File: config.mk
export PLATFORM = ihp-sg13g2
export DESIGN_NAME = muldiv_unit_flat
export DESIGN_NICKNAME = d
export VERILOG_FILES = /design/src/rtl/muldiv_unit_if.sv /design/src/rtl/muldiv_unit.sv /design/src/flat_wrapper.sv
export SDC_FILE = /design/constraint.sdc
export NUM_CORES = 1
export LEC_CHECK = 0
export BUFFER_PORTS_ARGS = -buffer_cell sg13g2_buf_2
export CAP_MARGIN = 20
export CORE_UTILIZATION = 43
export CTS_CLUSTER_DIAMETER = 200
export DETAILED_ROUTE_END_ITERATION = 7
export PLACE_DENSITY = 0.7
export SYNTH_ARGS = -nofsm -noshare
export SYNTH_HDL_FRONTEND = slang
export SYNTH_SLANG_ARGS = --single-unit
File: constraint.sdc
create_clock -name clk -period 3.2 [get_ports clk]
set_clock_uncertainty 0.2 [all_clocks]
set_input_delay 0.32 -clock clk [delete_from_list [all_inputs] [get_ports clk]]
set_output_delay 0.32 -clock clk [all_outputs]
set_load 0.05 [all_outputs]
File: src/rtl/muldiv_unit_if.sv
// muldiv_unit_if: EX/D-stage handshake and HI/LO result bundle for muldiv_unit.
// The pipeline side drives through the master modport; the unit uses slave.
interface muldiv_unit_if;
  localparam int unsigned DATA_W = 32;
  localparam int unsigned OP_W   = 2;

  logic              startE;
  logic [OP_W-1:0]   opE;
  logic [DATA_W-1:0] srcaE;
  logic [DATA_W-1:0] srcbE;
  logic              mthiE;
  logic              mtloE;
  logic              mdaccessD;
  logic [DATA_W-1:0] hi;
  logic [DATA_W-1:0] lo;
  logic              busy;
  logic              mdstallD;
  logic              done;

  modport master (
    output startE, opE, srcaE, srcbE, mthiE, mtloE, mdaccessD,
    input  hi, lo, busy, mdstallD, done
  );

  modport slave (
    input  startE, opE, srcaE, srcbE, mthiE, mtloE, mdaccessD,
    output hi, lo, busy, mdstallD, done
  );
endinterface

File: src/rtl/muldiv_unit.sv
// muldiv_unit: iterative radix-2 MULT/MULTU/DIV/DIVU with architectural HI/LO.
// Operations run on operand magnitudes for 32 cycles; a FIX cycle restores
// signs and writes HI/LO. Optional macro MULDIV_FAST_MUL_EN computes
// multiplies combinationally in a single cycle; divide is unaffected.
module muldiv_unit (
  input logic          clk,
  input logic          reset,
  muldiv_unit_if.slave mdBus
);
  localparam int unsigned W     = 32;
  localparam int unsigned W2    = 64;
  localparam int unsigned CNT_W = 5;

  localparam logic [1:0] IDLE = 2'd0;
  localparam logic [1:0] RUN  = 2'd1;
  localparam logic [1:0] FIX  = 2'd2;

  logic [1:0]       state,    stateNext;
  logic [CNT_W-1:0] cnt,      cntNext;
  logic             isDiv,    isDivNext;
  logic             negRes,   negResNext;
  logic             negRem,   negRemNext;
  logic             divZero,  divZeroNext;
  logic [W-1:0]     opM,      opMNext;
  logic [W-1:0]     accHi,    accHiNext;
  logic [W-1:0]     accLo,    accLoNext;
  logic [W-1:0]     hiReg,    hiNext;
  logic [W-1:0]     loReg,    loNext;
  logic             busyReg,  busyNext;
  logic             doneReg,  doneNext;

  // Operand magnitudes and sign flags for the incoming instruction
  logic         isSignedOp;
  logic         negA;
  logic         negB;
  logic [W-1:0] magA;
  logic [W-1:0] magB;
  logic         startIter;

  assign isSignedOp = ~mdBus.opE[0];
  assign negA       = isSignedOp & mdBus.srcaE[W-1];
  assign negB       = isSignedOp & mdBus.srcbE[W-1];
  assign magA       = negA ? W'(W'(0) - mdBus.srcaE) : mdBus.srcaE;
  assign magB       = negB ? W'(W'(0) - mdBus.srcbE) : mdBus.srcbE;

`ifdef MULDIV_FAST_MUL_EN
  // Single-cycle multiply: only divides take the iterative path
  logic          fastMul;
  logic [W2-1:0] fastProd;

  assign startIter = mdBus.startE & mdBus.opE[1];
  assign fastMul   = mdBus.startE & ~mdBus.opE[1];
  assign fastProd  = mdBus.opE[0]
                   ? W2'({{W{1'b0}}, mdBus.srcaE} * {{W{1'b0}}, mdBus.srcbE})
                   : W2'({{W{mdBus.srcaE[W-1]}}, mdBus.srcaE} *
                         {{W{mdBus.srcbE[W-1]}}, mdBus.srcbE});
`else
  assign startIter = mdBus.startE;
`endif

  // Shift-add multiply step: add multiplicand when multiplier LSB is set,
  // then shift the 65-bit {carry, accHi, accLo} right by one
  logic [W:0]   mulSum;
  logic [W-1:0] mulHi;
  logic [W-1:0] mulLo;

  assign mulSum = {1'b0, accHi} + {1'b0, opM};
  assign mulHi  = accLo[0] ? mulSum[W:1] : {1'b0, accHi[W-1:1]};
  assign mulLo  = accLo[0] ? {mulSum[0], accLo[W-1:1]} : {accHi[0], accLo[W-1:1]};

  // Restoring divide step: shift next dividend bit into the remainder and
  // keep the difference only when it does not borrow
  logic [W:0]   divShift;
  logic [W+1:0] divDiff;
  logic         divFits;
  logic [W-1:0] divHi;
  logic [W-1:0] divLo;

  assign divShift = {accHi, accLo[W-1]};
  assign divDiff  = {1'b0, divShift} - {2'b0, opM};
  assign divFits  = ~divDiff[W+1];
  assign divHi    = divFits ? divDiff[W-1:0] : divShift[W-1:0];
  assign divLo    = {accLo[W-2:0], divFits};

  // Sign-corrected results applied in FIX
  logic [W2-1:0] prodRaw;
  logic [W2-1:0] prodFix;
  logic [W-1:0]  quotFix;
  logic [W-1:0]  remFix;

  assign prodRaw = {accHi, accLo};
  assign prodFix = negRes ? W2'(W2'(0) - prodRaw) : prodRaw;
  assign quotFix = divZero ? {W{1'b1}} : (negRes ? W'(W'(0) - accLo) : accLo);
  assign remFix  = negRem ? W'(W'(0) - accHi) : accHi;

  // Next-state and datapath update logic
  always_comb begin
    stateNext   = state;
    cntNext     = cnt;
    isDivNext   = isDiv;
    negResNext  = negRes;
    negRemNext  = negRem;
    divZeroNext = divZero;
    opMNext     = opM;
    accHiNext   = accHi;
    accLoNext   = accLo;
    hiNext      = hiReg;
    loNext      = loReg;
    doneNext    = 1'b0;

    case (state)
      IDLE: begin
        if (startIter) begin
          stateNext   = RUN;
          cntNext     = CNT_W'(W - 1);
          isDivNext   = mdBus.opE[1];
          negResNext  = negA ^ negB;
          negRemNext  = negA;
          divZeroNext = mdBus.opE[1] & (mdBus.srcbE == W'(0));
          accHiNext   = W'(0);
          accLoNext   = mdBus.opE[1] ? magA : magB;
          opMNext     = mdBus.opE[1] ? magB : magA;
`ifdef MULDIV_FAST_MUL_EN
        end else if (fastMul) begin
          hiNext   = fastProd[W2-1:W];
          loNext   = fastProd[W-1:0];
          doneNext = 1'b1;
`endif
        end else begin
          if (mdBus.mthiE) hiNext = mdBus.srcaE;
          if (mdBus.mtloE) loNext = mdBus.srcaE;
        end
      end
      RUN: begin
        accHiNext = isDiv ? divHi : mulHi;
        accLoNext = isDiv ? divLo : mulLo;
        cntNext   = CNT_W'(cnt - CNT_W'(1));
        if (cnt == CNT_W'(0)) begin
          stateNext = FIX;
          cntNext   = CNT_W'(0);
        end
      end
      FIX: begin
        if (isDiv) begin
          hiNext = remFix;
          loNext = quotFix;
        end else begin
          hiNext = prodFix[W2-1:W];
          loNext = prodFix[W-1:0];
        end
        doneNext  = 1'b1;
        stateNext = IDLE;
      end
      default: begin
        stateNext = IDLE;
      end
    endcase

    busyNext = (stateNext != IDLE);
  end

  // State, datapath and architectural register update with synchronous reset
  always_ff @(posedge clk) begin
    if (reset) begin
      state   <= IDLE;
      cnt     <= CNT_W'(0);
      isDiv   <= 1'b0;
      negRes  <= 1'b0;
      negRem  <= 1'b0;
      divZero <= 1'b0;
      opM     <= W'(0);
      accHi   <= W'(0);
      accLo   <= W'(0);
      hiReg   <= W'(0);
      loReg   <= W'(0);
      busyReg <= 1'b0;
      doneReg <= 1'b0;
    end else begin
      state   <= stateNext;
      cnt     <= cntNext;
      isDiv   <= isDivNext;
      negRes  <= negResNext;
      negRem  <= negRemNext;
      divZero <= divZeroNext;
      opM     <= opMNext;
      accHi   <= accHiNext;
      accLo   <= accLoNext;
      hiReg   <= hiNext;
      loReg   <= loNext;
      busyReg <= busyNext;
      doneReg <= doneNext;
    end
  end

  assign mdBus.hi       = hiReg;
  assign mdBus.lo       = loReg;
  assign mdBus.busy     = busyReg;
  assign mdBus.done     = doneReg;
  // Stall request is combinational so a D-stage access is held off immediately
  assign mdBus.mdstallD = busyReg & mdBus.mdaccessD;
endmodule

File: src/flat_wrapper.sv
// flat-port wrapper written by rule: the top's interface ports become plain ports
module muldiv_unit_flat 
  (clk, reset, mdBus_startE, mdBus_opE, mdBus_srcaE, mdBus_srcbE, mdBus_mthiE, mdBus_mtloE, mdBus_mdaccessD, mdBus_hi, mdBus_lo, mdBus_busy, mdBus_mdstallD, mdBus_done);
  muldiv_unit_if mdBus_i ();
  input logic clk;
  input logic reset;
  input wire logic [$bits(mdBus_i.startE)-1:0] mdBus_startE;
  input wire logic [$bits(mdBus_i.opE)-1:0] mdBus_opE;
  input wire logic [$bits(mdBus_i.srcaE)-1:0] mdBus_srcaE;
  input wire logic [$bits(mdBus_i.srcbE)-1:0] mdBus_srcbE;
  input wire logic [$bits(mdBus_i.mthiE)-1:0] mdBus_mthiE;
  input wire logic [$bits(mdBus_i.mtloE)-1:0] mdBus_mtloE;
  input wire logic [$bits(mdBus_i.mdaccessD)-1:0] mdBus_mdaccessD;
  output wire logic [$bits(mdBus_i.hi)-1:0] mdBus_hi;
  output wire logic [$bits(mdBus_i.lo)-1:0] mdBus_lo;
  output wire logic [$bits(mdBus_i.busy)-1:0] mdBus_busy;
  output wire logic [$bits(mdBus_i.mdstallD)-1:0] mdBus_mdstallD;
  output wire logic [$bits(mdBus_i.done)-1:0] mdBus_done;
  assign mdBus_i.startE = mdBus_startE;
  assign mdBus_i.opE = mdBus_opE;
  assign mdBus_i.srcaE = mdBus_srcaE;
  assign mdBus_i.srcbE = mdBus_srcbE;
  assign mdBus_i.mthiE = mdBus_mthiE;
  assign mdBus_i.mtloE = mdBus_mtloE;
  assign mdBus_i.mdaccessD = mdBus_mdaccessD;
  assign mdBus_hi = mdBus_i.hi;
  assign mdBus_lo = mdBus_i.lo;
  assign mdBus_busy = mdBus_i.busy;
  assign mdBus_mdstallD = mdBus_i.mdstallD;
  assign mdBus_done = mdBus_i.done;
  muldiv_unit u_core (.clk(clk), .reset(reset), .mdBus(mdBus_i));
endmodule
==> metrics.txt, run 1 <==
outcome finished with violations; failing checks fanout limit; Least-Margin Pin Slew 0.617 ns; Critical Path Sink Type flip-flop; PD cells 223 nW/µm²; Final Cell Area 30700 µm²; r2r setup slk 0.14 ns; crit path from u_core.opM[1]$_SDFFE_PP0P_; CTS root buffer buf_8; ys flop type dfrbpq_1; CTS max path bufs 3; detailed-route wire length per cell 29.3 µm; Hold WC Path Type in2reg; # Taps 0; first-pass GRT wire length 106000 µm; largest net degree at the start of global routing 17; Worst path top cell family by delay compound AO/OA/AOI/OAI gates; Final Cycle Share 95.6%; die height 286 µm; total grt overflow 0; drt pass-1 iters 5; Mapped Area 27200 µm²; CP Launch Type flip-flop; cells after synthesis 2130; Final Util 49.0%; max incr delay on CP 0.28 ns; total inserted antenna cells 0; Yosys reg bits 173; total of warnings raised by yosys 1; largest area contributor in the netlist dfrbpq_1; input/output buffers 138; DR vias 15600; Worst-Skew Late Latency 0.38 ns; final WL 70800 µm; final setup fails 0; peak supply drop 0.00788 V; critical-path cell list nand2b_1 -> a221oi_1 -> o21ai_1 -> a21o_1 -> nand4_1 -> and4_1 -> o21ai_1 -> a221oi_1 -> a21o_1 -> and2_1 -> buf_4 -> buf_1 -> nand2_1 -> xor2_1 -> o21ai_1; Placeable Area 62600 µm²; number of global-route vias before repair 15000; Synth area leaders dfrbpq_1 (31%), xnor2_1 (9.6%), buf_1 (7.1%); crit path to u_core.accHi[0]$_SDFFE_PP0P_; Seq/Total Area, Yosys 31.2%; Mapped Avg Cell Area 12.8 µm²; R2R Path End u_core.accHi[0]$_SDFFE_PP0P_; fmax 0.327 GHz; count of cell types in the netlist 35; die area 82100 µm²; share of layout cells above drive strength 1 8.81%; area grow syn2layout 12.9%; GRT Total Usage 11.1%; CTS Buf Count 49; R2R cell count 15; Final Slew Violations 0; Synth top area share 31.2%; Max-Cap Viols 0; placed cell areas 28900 µm²; Fin. Hold Viols 0; CTS Sinks 173; Filler Cells Inserted 3789; relative slew slack 75.4%; highest metal used Metal5; Period minus WS final 3.06 ns; GPL Wtd Cong 0.543; initial drt markers 1386; post-route DRC violation count 0; Metal2 wire length 33900 µm; clk slew on worst S/H paths 0.03 ns; Die Wd 286 µm; CP Data Required Time 3.24 ns; WS Path Type reg2reg; CTS tree built; RR Startpoint u_core.opM[1]$_SDFFE_PP0P_; HPWL after detailed placement 57200 µm; Critical Path Fanout Max 8; initial antenna violation count 0; slowest CP cell a221oi_1; final net count 2478; max-fanout violation count 1; io pins 139; most frequent CP cell o21ai_1; Site Rows 66; Worst Path Buf+Inv 2; Metal3 wire len 31400 µm; Antenna Nets Post-Route 0; LEAKAGE 2130 nW; critical path arrival 3.10 ns; Initial Utilization 43.4%; CP Depth 15; Via density 6.45; H-tree level count 5; Metal4 WL 5480 µm
-- synthesized netlist by cell type (39+ instances only) --
| library cell | count |
|---|---|
| a221oi_1 | 48 |
| nor2_1 | 211 |
| xor2_1 | 61 |
| inv_1 | 79 |
| o21ai_1 | 206 |
| nand2b_1 | 41 |
| nand2_1 | 225 |
| xnor2_1 | 179 |
| a22oi_1 | 104 |
| buf_1 | 266 |
| a21oi_1 | 207 |
| nor3_1 | 48 |
| dfrbpq_1 | 173 |
| mux2_1 | 39 |
-- sequential cells by signal, indices dropped and copies added (netlist names) --
register           flops
u_core.accHi          32
u_core.accLo          32
u_core.mdBus.hi       32
u_core.mdBus.lo       32
u_core.opM            32
u_core.cnt             5
u_core.state           2
u_core.divZero         1
u_core.isDiv           1
u_core.mdBus.busy      1
u_core.mdBus.done      1
u_core.negRem          1
u_core.negRes          1
-- stage by stage --
stage	setup slack [ns]	total power, mW	instances	hold WS (ns)	setup TNS (ns)
finish	0.140	6.85	2417	0.0357	0
detailed placement	0.123	4.53	2337	0.110	0
floorplan	0.312	4.20	2302	0.0897	0
global route	-0.0148	7.10	2417	0.0172	-0.0148
CTS	0.143	6.82	2408	0.0000496	0
global placement	0.169	4.50	2337	0.102	0
-- layer usage --
layer	vias to the layer above	GRT usage, %
Metal1	7650	-
Metal2	7128	26.6
Metal3	794	17.8
Metal4	17	1.11
Metal5	-	0
-- kinds of logic after synthesis --
kind of cell	after synthesis	synth area share (%)
other	1	0.0267
muxes	39	2.60
AOI/OAI and AO/OA	582	21.3
DFF	173	31.2
buffers and inverters	372	9.84
xor gates and xnor gates	240	12.8
and+or+nand+nor	723	22.3
-- worst min-delay path, cell delays in order --
cell     delay [ns]
buf_2          0.08
nor2_1         0.06
a22oi_1        0.08
nor2_1         0.04
-- where the power goes --
part,total [mW],switching [mW],internal [mW]
clock network,2.30,0.802,1.50
registers,3.22,0.109,3.11
logic,1.33,0.839,0.486
-- layout make-up --
type | count | area, µm² | area share [%]
multi-input cells | 1584 | 16000 | 52.3
flip-flops and latches | 173 | 8480 | 27.6
repair buffers | 346 | 2920 | 9.51
clock buffers | 49 | 1500 | 4.90
tie cells | 173 | 1260 | 4.09
inverters | 79 | 430 | 1.40
clock inverters | 13 | 70.8 | 0.231
-- worst min-delay path by stage --
| stage | slack, ns | startpoint | depth (start not counted) | end |
|---|---|---|---|---|
| after CTS | 0.00005 | mdBus_srcaE[5] | 3 | u_core.mdBus.hi[5]$_SDFFE_PP0P_ |
| after global routing | 0.02 | mdBus_srcaE[11] | 3 | u_core.mdBus.hi[11]$_SDFFE_PP0P_ |
| after global placement | 0.10 | u_core.mdBus.lo[0]$_SDFFE_PP0P_ | 2 | u_core.mdBus.lo[0]$_SDFFE_PP0P_ |
| after floorplan | 0.09 | u_core.cnt[4]$_SDFFE_PP0P_ | 2 | u_core.cnt[3]$_SDFFE_PP0P_ |
| final | 0.04 | mdBus_srcbE[30] | 4 | u_core.divZero$_SDFFE_PP0P_ |
| after detailed placement | 0.11 | u_core.mdBus.lo[0]$_SDFFE_PP0P_ | 2 | u_core.mdBus.lo[0]$_SDFFE_PP0P_ |
-- placed cells by master, fill, tap and decap left out, types with 3 or more instances in the layout --
cell	synthesis	final
a22oi_1	104	104
and2_1	36	36
buf_16	0	16
buf_2	19	147
nor2b_1	25	25
nor4_1	12	12
xor2_1	61	61
buf_4	5	3
nand3_1	36	36
nor3_1	48	48
xnor2_1	179	179
nand4_1	16	16
or4_1	7	7
buf_8	3	33
nand2_1	225	225
dlygate4sd3_1	0	13
tiehi	1	173
or3_1	6	6
a221oi_1	48	48
dfrbpq_1	173	173
buf_1	266	183
a21o_1	17	17
nand2b_1	41	41
a21oi_1	207	207
inv_1	79	92
and3_1	8	8
nand3b_1	8	8
nor4_2	6	6
or2_1	30	30
o21ai_1	206	206
mux2_1	39	39
nor2_1	211	210
-- what timing repair did --
item | 4_1_cts | 5_1_grt
endpoints found under the setup margin | 0 | 24
hold buffers | 9 | 4
setup buffers | 0 | 5
endpoints found under the hold margin | 13 | 4
resized for setup | 0 | 2
(Power assumes the default switching activity.)
==> inputs of run 2 (changes only) <==
Clock period 3.2 ns to 3 ns, I/O delays scaled along.
==> metrics.txt, run 2 (synthesis results as in run 1) <==
share of layout cells above drive strength 1 8.91%; CTS Sinks 173; Hold WC Path Type in2reg; clk slew on worst S/H paths 0.03 ns; initial antenna violation count 0; CP Launch Type primary input; Fin. Hold Viols 0; hold path start mdBus_srcaE[27]; Placeable Area 62600 µm²; Via density 6.44; critical path arrival 2.99 ns; critical-path cell list dlygate4sd3_1 -> buf_2 -> or4_1 -> nor4_2 -> nand4_1 -> buf_1 -> nor4_2 -> nand2b_1 -> or2_1 -> or4_1 -> or4_1 -> nor3_2 -> nor2b_2 -> nor2b_1 -> o21ai_1 -> a221oi_1 -> a21o_1; H-tree level count 5; Antenna Nets Post-Route 0; outcome finished with violations; Die Wd 286 µm; area grow syn2layout 14.6%; HPWL after detailed placement 57800 µm; GPL Wtd Cong 0.531; GRT Total Usage 11.3%; Hold Path Sink u_core.mdBus.hi[27]$_SDFFE_PP0P_; slowest CP cell dlygate4sd3_1; Period minus WS final 2.93 ns; total inserted antenna cells 0; first-pass GRT wire length 107000 µm; RR Startpoint u_core.accLo[3]$_SDFFE_PP0P_; Setup TNS Final 0 ns; # Taps 0; final setup margin 0.0706 ns; r2r setup slk 0.15 ns; relative slew slack 79.3%; RSZ-0062 raised after global routing yes; most frequent CP cell or4_1; crit path from mdBus_srcaE[3]; total grt overflow 0; Least-Margin Pin Slew 0.520 ns; final net count 2519; max-fanout violation count 1; final WL 71500 µm; R2R Path End u_core.mdBus.hi[29]$_SDFFE_PP0P_; R2R cell count 15; Initial Utilization 43.4%; fmax 0.341 GHz; die area 82100 µm²; Final Power 7.33 mW; commonest non-fill, non-tap cell in the layout nand2_1; CTS Buf Count 49; Critical Path Sink Type flip-flop; WHS Path Cells 3; LEAKAGE 2100 nW; peak supply drop 0.00697 V; WS Path Type in2reg; most frequent cells in the layout nand2_1 (225), buf_1 (214), nor2_1 (211); Worst-Skew Late Latency 0.39 ns; DR vias 15800; failing checks fanout limit; PD cells 235 nW/µm²; Worst path top cell family by delay simple AND/OR/NAND/NOR gates; initial drt markers 1367; CTS root buffer buf_8; drt pass-1 iters 5; number of global-route vias before repair 14900; Worst Path Buf+Inv 3; CTS tree built; final setup fails 0; detailed-route wire length per cell 29.1 µm; Critical Path Fanout Max 4; max incr delay on CP 0.36 ns; CP Data Required Time 3.07 ns; Site Rows 66; io pins 139; Final Slew Violations 0; die height 286 µm; post-route DRC violation count 0; CTS max path bufs 3; DP Worst Slack 0.0192 ns; Final Cycle Share 97.6%; input/output buffers 138; largest net degree at the start of global routing 17; Max-Cap Viols 0
run 2: cell type report:
type,instances,area [µm²]
Sequential cell,173,8480
Tie cell,173,1260
Fill cell,3799,31500
Clock inverter,13,70.8
Inverter,79,432
Timing Repair Buffer,387,3330
Clock buffer,49,1500
Multi-Input combinational cell,1584,16100
run 2: repair_timing:
action / in CTS / in global routing
endpoints found under the hold margin: 28 / 9
endpoints found under the setup margin: 0 / 23
resized for setup: 0 / 11
hold buffers: 19 / 7
setup buffers: 0 / 8
run 2: power breakdown:
group,switching (mW),internal (mW)
registers,0.117,3.32
logic,0.910,0.542
clock network,0.839,1.60
run 2: routing by layer:
| layer | global-route usage (%) | vias up | wire [µm] |
|---|---|---|---|
| Metal5 | 0 | - | 47 |
| Metal4 | 0.628 | 8 | 5200 |
| Metal3 | 17.7 | 754 | 31100 |
| Metal2 | 27.8 | 7342 | 35200 |
| Metal1 | - | 7737 | - |
run 2: how the worst max path moves through the flow:
stage,end,slack (ns),cells after the start
2_1_floorplan,u_core.accLo[31]$_SDFFE_PP0P_,0.13,19
3_3_place_gp,u_core.accLo[27]$_SDFFE_PP0P_,0.11,15
3_5_place_dp,u_core.accLo[27]$_SDFFE_PP0P_,0.02,15
4_1_cts,u_core.mdBus.hi[4]$_SDFFE_PP0P_,0.08,15
5_1_grt,u_core.mdBus.hi[24]$_SDFFE_PP0P_,-0.01,15
6_report,u_core.accLo[31]$_SDFFE_PP0P_,0.07,17
run 2: tightest hold or removal path: stages:
cell and delay, ns:
buf_2 0.13, a22oi_1 0.09, a21oi_1 0.06
run 2: metrics by stage:
step           hold slack [ns]  utilization, %  instance area, µm²  cells
3_5_place_dp             0.116            46.3               29000   2362
3_3_place_gp             0.106            46.3               29000   2362
5_1_grt                0.00797            49.7               31200   2458
4_1_cts               0.000451            49.4               30900   2443
2_1_floorplan           0.0897               -               28400   2302
6_report                0.0292            49.7               31200   2458
